## src/rtl/decoder_pipe.sv

```systemverilog
// decoder_pipe: decodes a code into a one-hot / thermometer / inverted one-hot
// word and queues {word, code} in a 2-entry FIFO. The block can also sweep
// every code 0..2**IN_W-1 internally, decoding each one with the mode that was
// present when the sweep started.
//
// Ports:
//   clk, rst              clock, asynchronous active-high reset
//   in_valid / in_ready   input handshake for in_code / in_mode
//   in_code, in_mode      code to decode; mode 00 one-hot, 01 thermometer,
//                         10 inverted one-hot, 11 all zeros
//   scan_start            one-cycle request to sweep all codes (IDLE only)
//   out_valid / out_ready output handshake for out_data / out_code
//   out_data, out_code    oldest stored decoded word and its source code
//   busy                  high while a sweep is running or draining
//
// state | meaning
// IDLE  | accepting codes from the input port
// SCAN  | pushing the internal sweep counter, input port closed
// DRAIN | sweep fully queued, waiting for the FIFO to empty
module decoder_pipe #(
    parameter int IN_W = 3
) (
    input  logic                 clk,
    input  logic                 rst,
    input  logic                 in_valid,
    output logic                 in_ready,
    input  logic [IN_W-1:0]      in_code,
    input  logic [1:0]           in_mode,
    input  logic                 scan_start,
    output logic                 out_valid,
    input  logic                 out_ready,
    output logic [2**IN_W-1:0]   out_data,
    output logic [IN_W-1:0]      out_code,
    output logic                 busy
);

    localparam int OUT_W = 2**IN_W;
    // One extra bit so the counter moves past the last code instead of wrapping.
    localparam logic [IN_W:0] SCAN_LAST = (IN_W+1)'(OUT_W - 1);
    localparam logic [IN_W:0] SCAN_ONE  = (IN_W+1)'(1);

    typedef enum logic [1:0] {
        ST_IDLE  = 2'd0,
        ST_SCAN  = 2'd1,
        ST_DRAIN = 2'd2
    } state_t;

    state_t             state_q, state_d;
    logic [1:0]         count_q, count_d;
    logic               wr_ptr_q, rd_ptr_q;
    logic [IN_W:0]      scan_q, scan_d;
    logic [1:0]         scan_mode_q, scan_mode_d;
    logic [OUT_W-1:0]   data_q [2];
    logic [IN_W-1:0]    code_q [2];

    logic               push, pop;
    logic [OUT_W-1:0]   push_data;
    logic [IN_W-1:0]    push_code;

    function automatic logic [OUT_W-1:0] decode(input logic [IN_W-1:0] code,
                                                input logic [1:0] mode);
        logic [OUT_W-1:0] w;
        w = '0;
        for (int i = 0; i < OUT_W; i++) begin
            case (mode)
                2'b00:   w[i] = (i == int'(code));
                2'b01:   w[i] = (i <= int'(code));
                2'b10:   w[i] = (i != int'(code));
                default: w[i] = 1'b0;
            endcase
        end
        return w;
    endfunction

    // rst is folded in so in_ready reads 0 while reset is held, even though
    // the registered state already looks like an empty IDLE block.
    assign in_ready  = !rst && (state_q == ST_IDLE) && (count_q != 2'd2);
    assign out_valid = (count_q != 2'd0);
    assign out_data  = data_q[rd_ptr_q];
    assign out_code  = code_q[rd_ptr_q];
    assign busy      = (state_q != ST_IDLE);
    assign pop       = out_valid && out_ready;

    always_comb begin
        state_d     = state_q;
        scan_d      = scan_q;
        scan_mode_d = scan_mode_q;
        push        = 1'b0;
        push_data   = decode(in_code, in_mode);
        push_code   = in_code;
        case (state_q)
            ST_IDLE: begin
                push = in_valid && in_ready;
                if (scan_start) begin
                    state_d     = ST_SCAN;
                    scan_d      = '0;
                    scan_mode_d = in_mode;
                end
            end
            ST_SCAN: begin
                push_data = decode(scan_q[IN_W-1:0], scan_mode_q);
                push_code = scan_q[IN_W-1:0];
                // A pop on this edge frees a slot for the sweep push.
                if (count_q != 2'd2 || pop) begin
                    push   = 1'b1;
                    scan_d = scan_q + SCAN_ONE;
                    if (scan_q == SCAN_LAST) begin
                        state_d = ST_DRAIN;
                    end
                end
            end
            ST_DRAIN: begin
                if (count_q == 2'd0 || (count_q == 2'd1 && pop)) begin
                    state_d = ST_IDLE;
                end
            end
            default: state_d = ST_IDLE;
        endcase

        case ({push, pop})
            2'b10:   count_d = count_q + 2'd1;
            2'b01:   count_d = count_q - 2'd1;
            default: count_d = count_q;
        endcase
    end

    always_ff @(posedge clk or posedge rst) begin
        if (rst) begin
            state_q     <= ST_IDLE;
            count_q     <= 2'd0;
            wr_ptr_q    <= 1'b0;
            rd_ptr_q    <= 1'b0;
            scan_q      <= '0;
            scan_mode_q <= 2'b00;
        end else begin
            state_q     <= state_d;
            count_q     <= count_d;
            wr_ptr_q    <= wr_ptr_q ^ push;
            rd_ptr_q    <= rd_ptr_q ^ pop;
            scan_q      <= scan_d;
            scan_mode_q <= scan_mode_d;
        end
    end

    always_ff @(posedge clk or posedge rst) begin
        if (rst) begin
            for (int i = 0; i < 2; i++) begin
                data_q[i] <= '0;
                code_q[i] <= '0;
            end
        end else if (push) begin
            data_q[wr_ptr_q] <= push_data;
            code_q[wr_ptr_q] <= push_code;
        end
    end

endmodule
```

## config.mk

```make
export PLATFORM = ihp-sg13g2
export DESIGN_NAME = decoder_pipe
export DESIGN_NICKNAME = d
export VERILOG_FILES = /design/src/rtl/decoder_pipe.sv
export SDC_FILE = /design/constraint.sdc
export NUM_CORES = 1
export LEC_CHECK = 0
export BUFFER_PORTS_ARGS = -buffer_cell sg13g2_buf_4
export CAP_MARGIN = 20
export CORE_MARGIN = 18
export CORE_UTILIZATION = 45
export DETAILED_ROUTE_END_ITERATION = 10
export PLACE_DENSITY_LB_ADDON = 0.05
export SLEW_MARGIN = 25
export SYNTH_ARGS = -nofsm -noshare
export SYNTH_HDL_FRONTEND = slang
export SYNTH_SLANG_ARGS = --single-unit
```

## constraint.sdc

```tcl
create_clock -name clk -period 2.4 [get_ports clk]
set_clock_uncertainty 0.15 [all_clocks]
set_input_delay 0.12 -clock clk [delete_from_list [all_inputs] [get_ports clk]]
set_output_delay 0.12 -clock clk [all_outputs]
set_load 0.01 [all_outputs]
```

==> impl_metrics.env, run 1 <==
export IMPL_status="finished clean"
export IMPL_drc=0
export IMPL_gp_routability_congestion=0.4855
export IMPL_insertion_delay_ns=0.23
export IMPL_synth_flop_cell="dfrbpq_1"
export IMPL_tns_ns=0
export IMPL_synth_warnings=1
export IMPL_clk_path_buf_depth=2
export IMPL_cts_setup_buffers=0
export IMPL_initial_core_util_pct=46.03
export IMPL_cts_sinks=34
export IMPL_final_util_pct=51.84
export IMPL_root_buffer="buf_4"
export IMPL_vias=1724
export IMPL_die_x_um=128.5
export IMPL_drt_iter0_markers=99
export IMPL_totalPowerFinal_mw=2.809
export IMPL_hold_violations=0
export IMPL_hold_depth=3
export IMPL_setup_viol=0
export IMPL_max_slew_worst_pin_slew_ns=0.4069
export IMPL_place_hpwl_um=5529
export IMPL_period_share_pct=59.80
export IMPL_whs_ns=0.05734
export IMPL_antenna_left=0
export IMPL_ys_ff_latch=34
export IMPL_core_um2=8361
export IMPL_rsz0062_at_grt="false"
export IMPL_yosysSeqAreaShare_pct=43.28
export IMPL_critPathLaunchType="flip-flop"
export IMPL_track_usage_pct=6.384
export IMPL_grt_pass1_wl_um=11400
export IMPL_first_pass_iters=4
export IMPL_slew_headroom_pct=83.77
export IMPL_slew_violations=0
export IMPL_postSynthAreaPerCell_um2=16.80
export IMPL_pre_cts_ws_ns=0.9794
export IMPL_dieArea_um2=16510
export IMPL_clkSlewWorstSetupHoldPaths_ns=0.04
export IMPL_n_tap_cell=0
export IMPL_fin_nets=276
export IMPL_grt_max_degree=9
export IMPL_numPortBuffers=23
export IMPL_yosysUniqueCellTypes=27
export IMPL_crit_arrival_ns=1.39
export IMPL_die_height_um=128.5
export IMPL_max_cap_violations=0
export IMPL_syn_num_nets=239
export IMPL_required_ns=2.36
export IMPL_dpl_cell_area_um2=4139
export IMPL_final_cells=270
export IMPL_std_cell_rows=24
export IMPL_end_kind="flip-flop"
export IMPL_syn_to_final_growth_pct=12.64
export IMPL_cts_made_buffers=9
export IMPL_period_minus_slack_ns=1.435
export IMPL_antenna_cells=0
export IMPL_placed_cells=253
export IMPL_p_leak_nw=274.6
export IMPL_num_io_pins=24
export IMPL_wl_per_cell_um=25.26
export IMPL_grt_overflow_total=0
export IMPL_fmax_ghz=0.6967
export IMPL_grt_pass1_vias=1833
export IMPL_fin_ws_ns=0.9647
export IMPL_synth_cells=229
export IMPL_r2r_cells=5
export IMPL_powerDensity_nw_per_um2=648.0
export IMPL_vdd_drop_max_uv=4080
export IMPL_final_cell_area_um2=4335
export IMPL_drive_above_1_share_pct=14.07
export IMPL_wl_um=6821
export IMPL_cts_max_level=3
export IMPL_via_per_inst=6.385
export IMPL_grt_antenna_before_repair=0
export IMPL_crit_fanout=7
export IMPL_drv_fanout=0
export IMPL_syn_area_um2=3848
export IMPL_critPathKind="reg2reg"
export IMPL_hold_path_class="in2reg"
export IMPL_cts_tree="built"
sequential cells by signal (all words and copies together), names as in the netlist:
register and cells:
scan_q 4, code_q 6, rd_ptr_q 1, data_q 16, wr_ptr_q 1, count_q 2
state_q 2, scan_mode_q 2
metal layers:
metal	vias up	routed length, um	global-route usage [%]	part of all wire (%)
Metal2	779	3725	17.25	55
Metal5	-	17	0	0.25
Metal3	41	2849	9.256	42
Metal1	902	-	-	-
Metal4	2	228	0	3.3
critical path, stage by stage, from the launching register on:
cell and delay (ns):
dfrbpq_1 0.24, or2_1 0.16, nor4_2 0.16, or2_1 0.20, and2_2 0.21, mux2_1 0.18
timing repair:
| item | CTS | global route |
|---|---|---|
| endpoints found under the hold margin | 3 | 0 |
| gates resized for setup | 0 | 0 |
| setup endpoints to repair | 0 | 0 |
| hold buffers | 2 | 0 |
power by group:
group | switching, mW | internal [mW]
Combinational | 0.560 | 0.678
Sequential | 0.132 | 1.16
Clock | 0.138 | 0.145
final timing paths:
path,slack [ns],end,from
max,0.96,data_q[1],state_q[0]
min,0.06,scan_mode_q[0],scan_start
max reg2reg,0.96,data_q[1],state_q[0]
min reg2reg,0.14,data_q[12],data_q[12]
max in group asynchronous,1.69,scan_mode_q[0],rst
min in group asynchronous,0.11,count_q[1],rst
cells in the final DEF (no fill, tap or decap), drive strengths merged:
cell type / instances
buf: 48
mux2: 41
dfrbpq: 34
nand2: 19
o21ai: 18
inv: 17
nor2: 16
a21oi: 13
nand3: 8
nor2b: 8
nand2b: 7
or2: 6
a22oi: 6
a21o: 5
nor3: 5
nand3b: 5
xnor2: 5
a221oi: 2
and2: 2
dlygate4sd3: 2
nor4: 1
and3: 1
nand4: 1
kinds of logic (layout without fill, tap and decap cells):
logic type	count (synthesis)	count (layout)	synth area share (%)
AO/OA/AOI/OAI	44	44	11.55
multiplexers	41	41	19.33
buffers and inverters	26	67	5.705
XOR/XNOR	5	5	1.886
AND/OR/NAND/NOR	79	79	18.25
flip-flops	34	34	43.28
area by class of cell:
cell class	count	area (um^2)
sequential	34	1666
clock buffer	9	130.6
timing repair buffer	41	482.6
multi-input combinational	169	1963
clock inverter	6	32.66
inverter	11	59.88
fill	487	4026
synth_stat cells, types with 5 or more instances:
| cell type | count | area share [%] |
|---|---|---|
| a21o_1 | 5 | 1.7 |
| a21oi_1 | 12 | 2.8 |
| a22oi_1 | 6 | 1.7 |
| buf_1 | 11 | 2.1 |
| dfrbpq_1 | 34 | 43 |
| inv_1 | 11 | 1.6 |
| mux2_1 | 41 | 19 |
| nand2_1 | 19 | 3.6 |
| nand2b_1 | 6 | 1.4 |
| nand3_1 | 8 | 1.9 |
| nand3b_1 | 5 | 1.7 |
| nor2_1 | 16 | 3.0 |
| nor2b_1 | 7 | 1.7 |
| nor3_1 | 5 | 1.2 |
| o21ai_1 | 18 | 4.2 |
| or2_1 | 6 | 1.4 |
| xnor2_1 | 5 | 1.9 |
No activity file was read; power rests on OpenSTA's default activity.
==> run 2: changes to the inputs <==
==> constraint.sdc (replaced) <==
create_clock -name clk -period 1.5 [get_ports clk]
set_clock_uncertainty 0.15 [all_clocks]
set_input_delay 0.075 -clock clk [delete_from_list [all_inputs] [get_ports clk]]
set_output_delay 0.075 -clock clk [all_outputs]
set_load 0.01 [all_outputs]
==> run 2 against run 1 <==
  * Via count is 0.93% higher
  * Die area stayed put
  * Clock-buffer cell count stayed put
  * First-iteration DRC count increased by 58%
  * Critical path type unchanged
==> impl_metrics.env, run 2 (same netlist as run 1, synthesis figures left out) <==
export IMPL_status="finished clean"
export IMPL_cts_tree="built"
export IMPL_largest_reg_flops=16
export IMPL_cts_max_level=3
export IMPL_critPathLaunchType="flip-flop"
export IMPL_drive_above_1_share_pct=15.02
export IMPL_drv_fanout=0
export IMPL_setup_viol=0
export IMPL_hold_violations=0
export IMPL_vias=1740
export IMPL_antenna_left=0
export IMPL_end_kind="flip-flop"
export IMPL_std_cell_rows=24
export IMPL_max_slew_worst_pin_slew_ns=0.2717
export IMPL_max_stage_delay_ns=0.23
export IMPL_r2r_slack_ns=0.13
export IMPL_p_leak_nw=271.2
export IMPL_fin_nets=279
export IMPL_num_io_pins=24
export IMPL_tns_ns=0
export IMPL_totalPowerFinal_mw=4.484
export IMPL_worstPathCellList="or2_1, nor4_2, or2_1, and2_2, mux2_1"
export IMPL_wl_um=6771
export IMPL_p_seq_share_pct=46.0
export IMPL_comb_power_share_pct=43.8
export IMPL_grt_busiest_layer="Metal2"
export IMPL_crit_family="simple AND/OR/NAND/NOR gates"
export IMPL_fillers=488
export IMPL_n_tap_cell=0
export IMPL_grt_antenna_before_repair=0
export IMPL_clkSlewWorstSetupHoldPaths_ns=0.04
export IMPL_root_buffer="buf_4"
export IMPL_cts_made_buffers=9
export IMPL_max_cap_violations=0
export IMPL_slew_headroom_pct=89.16
export IMPL_die_height_um=128.5
export IMPL_powerDensity_nw_per_um2=1028
export IMPL_rsz0062_at_grt="false"
export IMPL_crit_arrival_ns=1.33
export IMPL_syn_to_final_growth_pct=13.34
export IMPL_p_switching_mw=1.303
export IMPL_grt_pass1_vias=1784
export IMPL_final_common_cell="mux2_1"
export IMPL_top_register="data_q"
export IMPL_insertion_delay_ns=0.22
export IMPL_clk_path_buf_depth=2
export IMPL_gp_routability_congestion=0.4910
export IMPL_placed_cells=256
export IMPL_dieArea_um2=16510
export IMPL_fmax_ghz=0.7279
export IMPL_drc=0
export IMPL_whs_ns=0.01657
export IMPL_use_metal4_pct=0.2334
export IMPL_numPortBuffers=23
export IMPL_p_int_mw=3.181
export IMPL_period_share_pct=91.59
export IMPL_period_minus_slack_ns=1.374
export IMPL_required_ns=1.45
export IMPL_crit_fanout=7
export IMPL_reg_top3="data_q: 16 flops, code_q: 6 flops, scan_q: 4 flops"
export IMPL_vdd_drop_max_uv=7949
export IMPL_final_cell_mix="41 x mux2_1, 34 x dfrbpq_1, 32 x buf_4"
export IMPL_cts_sinks=34
export IMPL_grt_max_degree=9
export IMPL_drt_iter0_markers=156
export IMPL_slew_violations=0
export IMPL_final_cells=273
export IMPL_swShare_pct=29.05
export IMPL_grt_pass1_wl_um=11070
export IMPL_cts_resized=0
export IMPL_place_hpwl_um=5452
export IMPL_wl_per_cell_um=24.80
export IMPL_initial_core_util_pct=46.03
export IMPL_antenna_cells=0
export IMPL_grtUsagemetal3_pct=9.079
export IMPL_first_pass_iters=4
export IMPL_core_um2=8361
export IMPL_critPathKind="reg2reg"
export IMPL_crit_slowest_cell="dfrbpq_1"
export IMPL_hold_path_class="in2reg"
export IMPL_track_usage_pct=6.099
export IMPL_pwr_share_clk_pct=10.2
export IMPL_pre_cts_ws_ns=0.1251
export IMPL_grt_overflow_total=0
export IMPL_fin_ws_ns=0.1262
export IMPL_grt_metal2_usage_pct=15.93
export IMPL_die_x_um=128.5
export IMPL_cpMostUsedCell="or2_1"
export IMPL_cp_num_buf_inv=0
export IMPL_via_per_inst=6.374
-- run 2: cell types whose count changed in the layout (fill, tap and decap cells not counted), sizes merged --
cell  delta
buf      +3
-- run 2: cell type report --
type / count / area (um^2) / share of cell area (%)
inverters: 11 / 59.88 / 1.373
multi-input cells: 169 / 1963 / 45.01
clock inverters: 6 / 32.66 / 0.7488
flip-flops and latches: 34 / 1666 / 38.19
repair buffers: 44 / 509.8 / 11.69
clock buffers: 9 / 130.6 / 2.995
-- run 2: path summary, 6_finish.rpt --
path,end,start,cells after the start
max,data_q[11],state_q[0],5
min,scan_mode_q[0],scan_start,3
max reg2reg,data_q[11],state_q[0],5
min reg2reg,data_q[12],data_q[12],2
max in group asynchronous,scan_mode_q[1],rst,3
min in group asynchronous,data_q[9],rst,2
-- run 2: metrics by stage --
step	util, %	instance area, um^2
after floorplan	-	3848
after global placement	49.83	4166
after detailed placement	49.83	4166
after CTS	52.17	4362
after global routing	52.17	4362
final	52.17	4362
-- run 2: power groups by stage --
stage	clock, mW	combinational (mW)	sequential [mW]
floorplan	0	1.56	1.99
global placement	0	1.96	2.07
detailed placement	0	1.99	2.08
CTS	0.474	2.00	2.07
global route	0.510	2.20	2.11
finish	0.455	1.97	2.06
-- run 2: repair_timing --
item | 4_1_cts | 5_1_grt
setup buffers | 0 | 0
hold buffers | 2 | 0
endpoints found under the hold margin | 4 | 0
-- run 2: layer usage --
layer	vias up	wire, um
Metal1	906	-
Metal2	775	3658
Metal3	59	2787
Metal4	0	325
Metal5	-	0
-- run 2: worst register-to-register path: stages (launching register included) --
cell and delay (ns):
dfrbpq_1 0.23, or2_1 0.17, nor4_2 0.14, or2_1 0.19, and2_2 0.20, mux2_1 0.18
==> run 3: changes to the inputs <==
--- a/config.mk
+++ b/config.mk
@@ -8,7 +8,7 @@
 export BUFFER_PORTS_ARGS = -buffer_cell sg13g2_buf_4
 export CAP_MARGIN = 20
 export CORE_MARGIN = 18
-export CORE_UTILIZATION = 45
+export CORE_UTILIZATION = 44
 export DETAILED_ROUTE_END_ITERATION = 10
 export PLACE_DENSITY_LB_ADDON = 0.05
 export SLEW_MARGIN = 25
==> run 3 against run 2 <==
  * First-iteration DRC count shrank 27%
  * Combinational power is essentially flat
  * Worst hold slack gained 0.022 ns
  * Register-to-register slack is essentially flat
  * Wire length shrank 4.2%
  * Via count shrank 2.4%
  * Non-clock buffer count grew 10
  * Fmax grew 0.29%
  * Clock power shrank 1%
  * Die area grew 1.6%
  * Largest power group unchanged
  * Setup slack gained 0.0039 ns
==> impl_metrics.env, run 3 (same netlist as run 1, synthesis figures left out) <==
export IMPL_crit_arrival_ns=1.32
export IMPL_grt_pass1_wl_um=10400
export IMPL_clk_path_buf_depth=2
export IMPL_grt_antenna_before_repair=0
export IMPL_gp_routability_congestion=0.4913
export IMPL_critPathKind="reg2reg"
export IMPL_wl_um=6486
export IMPL_slew_headroom_pct=89.18
export IMPL_syn_to_final_growth_pct=16.03
export IMPL_hold_violations=0
export IMPL_via_per_inst=6.004
export IMPL_multi_input_area_um2=1963
export IMPL_reg2reg_from="state_q[0]"
export IMPL_slew_violations=0
export IMPL_tns_ns=0
export IMPL_cts_resized=0
export IMPL_swShare_pct=28.67
export IMPL_place_hpwl_um=5121
export IMPL_max_slew_worst_pin_slew_ns=0.2712
export IMPL_p_leak_nw=274.0
export IMPL_die_x_um=129.5
export IMPL_pwr_share_clk_pct=10.0
export IMPL_cp_num_buf_inv=0
export IMPL_whs_ns=0.03863
export IMPL_fillers=485
export IMPL_n_tap_cell=0
export IMPL_required_ns=1.45
export IMPL_drt_iter0_markers=114
export IMPL_num_io_pins=24
export IMPL_cts_sinks=34
export IMPL_first_pass_iters=4
export IMPL_crit_fanout=7
export IMPL_cpMostUsedCell="or2_1"
export IMPL_vias=1699
export IMPL_max_stage_delay_ns=0.23
export IMPL_hp_start="scan_start"
export IMPL_grt_max_degree=9
export IMPL_top_register="data_q"
export IMPL_powerDensity_nw_per_um2=1009
export IMPL_totalPowerFinal_mw=4.505
export IMPL_track_usage_pct=5.755
export IMPL_vdd_drop_max_uv=6528
export IMPL_worstPathCellList="or2_1, nor4_2, or2_1, and2_2, mux2_1"
export IMPL_placed_cells=262
export IMPL_core_um2=8448
export IMPL_grt_pass1_vias=1709
export IMPL_status="finished clean"
export IMPL_reg_top3="data_q: 16 flops, code_q: 6 flops, scan_q: 4 flops"
export IMPL_end_kind="flip-flop"
export IMPL_final_cell_mix="41 x mux2_1, 34 x dfrbpq_1, 32 x buf_4"
export IMPL_hold_depth=3
export IMPL_crit_path_start="state_q[0]"
export IMPL_largest_reg_flops=16
export IMPL_final_cell_area_um2=4465
export IMPL_clkSlewWorstSetupHoldPaths_ns=0.04
export IMPL_crit_family="simple AND/OR/NAND/NOR gates"
export IMPL_setup_viol=0
export IMPL_numPortBuffers=23
export IMPL_rsz0062_at_grt="false"
export IMPL_r2r_cells=5
export IMPL_p_int_mw=3.213
export IMPL_cts_made_buffers=9
export IMPL_worst_path_stages=5
export IMPL_crit_slowest_cell="dfrbpq_1"
export IMPL_drive_above_1_share_pct=13.43
export IMPL_antenna_left=0
export IMPL_die_height_um=129.5
export IMPL_cts_max_level=3
export IMPL_drc=0
export IMPL_critPathLaunchType="flip-flop"
export IMPL_root_buffer="buf_4"
export IMPL_cts_tree="built"
export IMPL_period_share_pct=91.33
export IMPL_final_common_cell="mux2_1"
export IMPL_initial_core_util_pct=45.55
export IMPL_dieArea_um2=16780
export IMPL_max_cap_violations=0
export IMPL_final_cells=283
export IMPL_drv_fanout=0
export IMPL_dpl_cell_area_um2=4204
export IMPL_fin_nets=289
export IMPL_insertion_delay_ns=0.22
export IMPL_hold_path_class="in2reg"
export IMPL_wl_per_cell_um=22.92
export IMPL_comb_power_share_pct=44.3
export IMPL_fmax_ghz=0.7300
export IMPL_grt_overflow_total=0
export IMPL_antenna_cells=0
export IMPL_period_minus_slack_ns=1.370
export IMPL_p_switching_mw=1.292
export IMPL_regArea_um2=1666
export IMPL_std_cell_rows=24
export IMPL_p_seq_share_pct=45.7
[run 3: layer usage]
layer | global-route usage, % | share of wire [%] | vias to the layer above | routed length [um]
Metal5 | 0 | 0 | - | 0
Metal4 | 0 | 1.2 | 0 | 77
Metal3 | 8.914 | 44 | 18 | 2833
Metal2 | 14.81 | 55 | 758 | 3575
Metal1 | - | - | 923 | -
[run 3: timing repair]
action / in CTS / in global routing
setup buffers: 0 / 0
hold buffers: 6 / 0
endpoints found under the hold margin: 6 / 0
[run 3: worst register-to-register path: stages, from the launching register on]
cell	delay, ns
dfrbpq_1	0.23
or2_1	0.16
nor4_2	0.14
or2_1	0.19
and2_2	0.20
mux2_1	0.18
[run 3: area by class of cell]
cell class,instances,area share [%]
timing repair buffer,54,13.73
sequential,34,37.30
clock inverter,6,0.7314
multi-input combinational,169,43.97
inverter,11,1.341
clock buffer,9,2.926
[run 3: final timing paths]
| check | end | slack [ns] |
|---|---|---|
| worst max-delay path | data_q[2] | 0.13 |
| worst min-delay path | state_q[0] | 0.04 |
| worst max register to register | data_q[2] | 0.13 |
| worst min register to register | data_q[4] | 0.14 |
| max in group asynchronous | code_q[1] | 0.40 |
| min in group asynchronous | count_q[1] | 0.31 |
[run 3: power by group through the flow]
stage	Sequential (mW)	Clock, mW	Combinational [mW]
after floorplan	1.99	0	1.56
after global placement	2.08	0	1.98
after detailed placement	2.08	0	1.98
after CTS	2.07	0.460	2.03
after global routing	2.11	0.498	2.22
final	2.06	0.450	2.00
[run 3: per-stage QoR]
step           utilization, %  setup WS, ns
2_1_floorplan               -        0.2116
5_1_grt                 52.86       0.02747
3_3_place_gp            49.76        0.1707
6_report                52.86        0.1301
4_1_cts                 52.86        0.1157
3_5_place_dp            49.76        0.1282
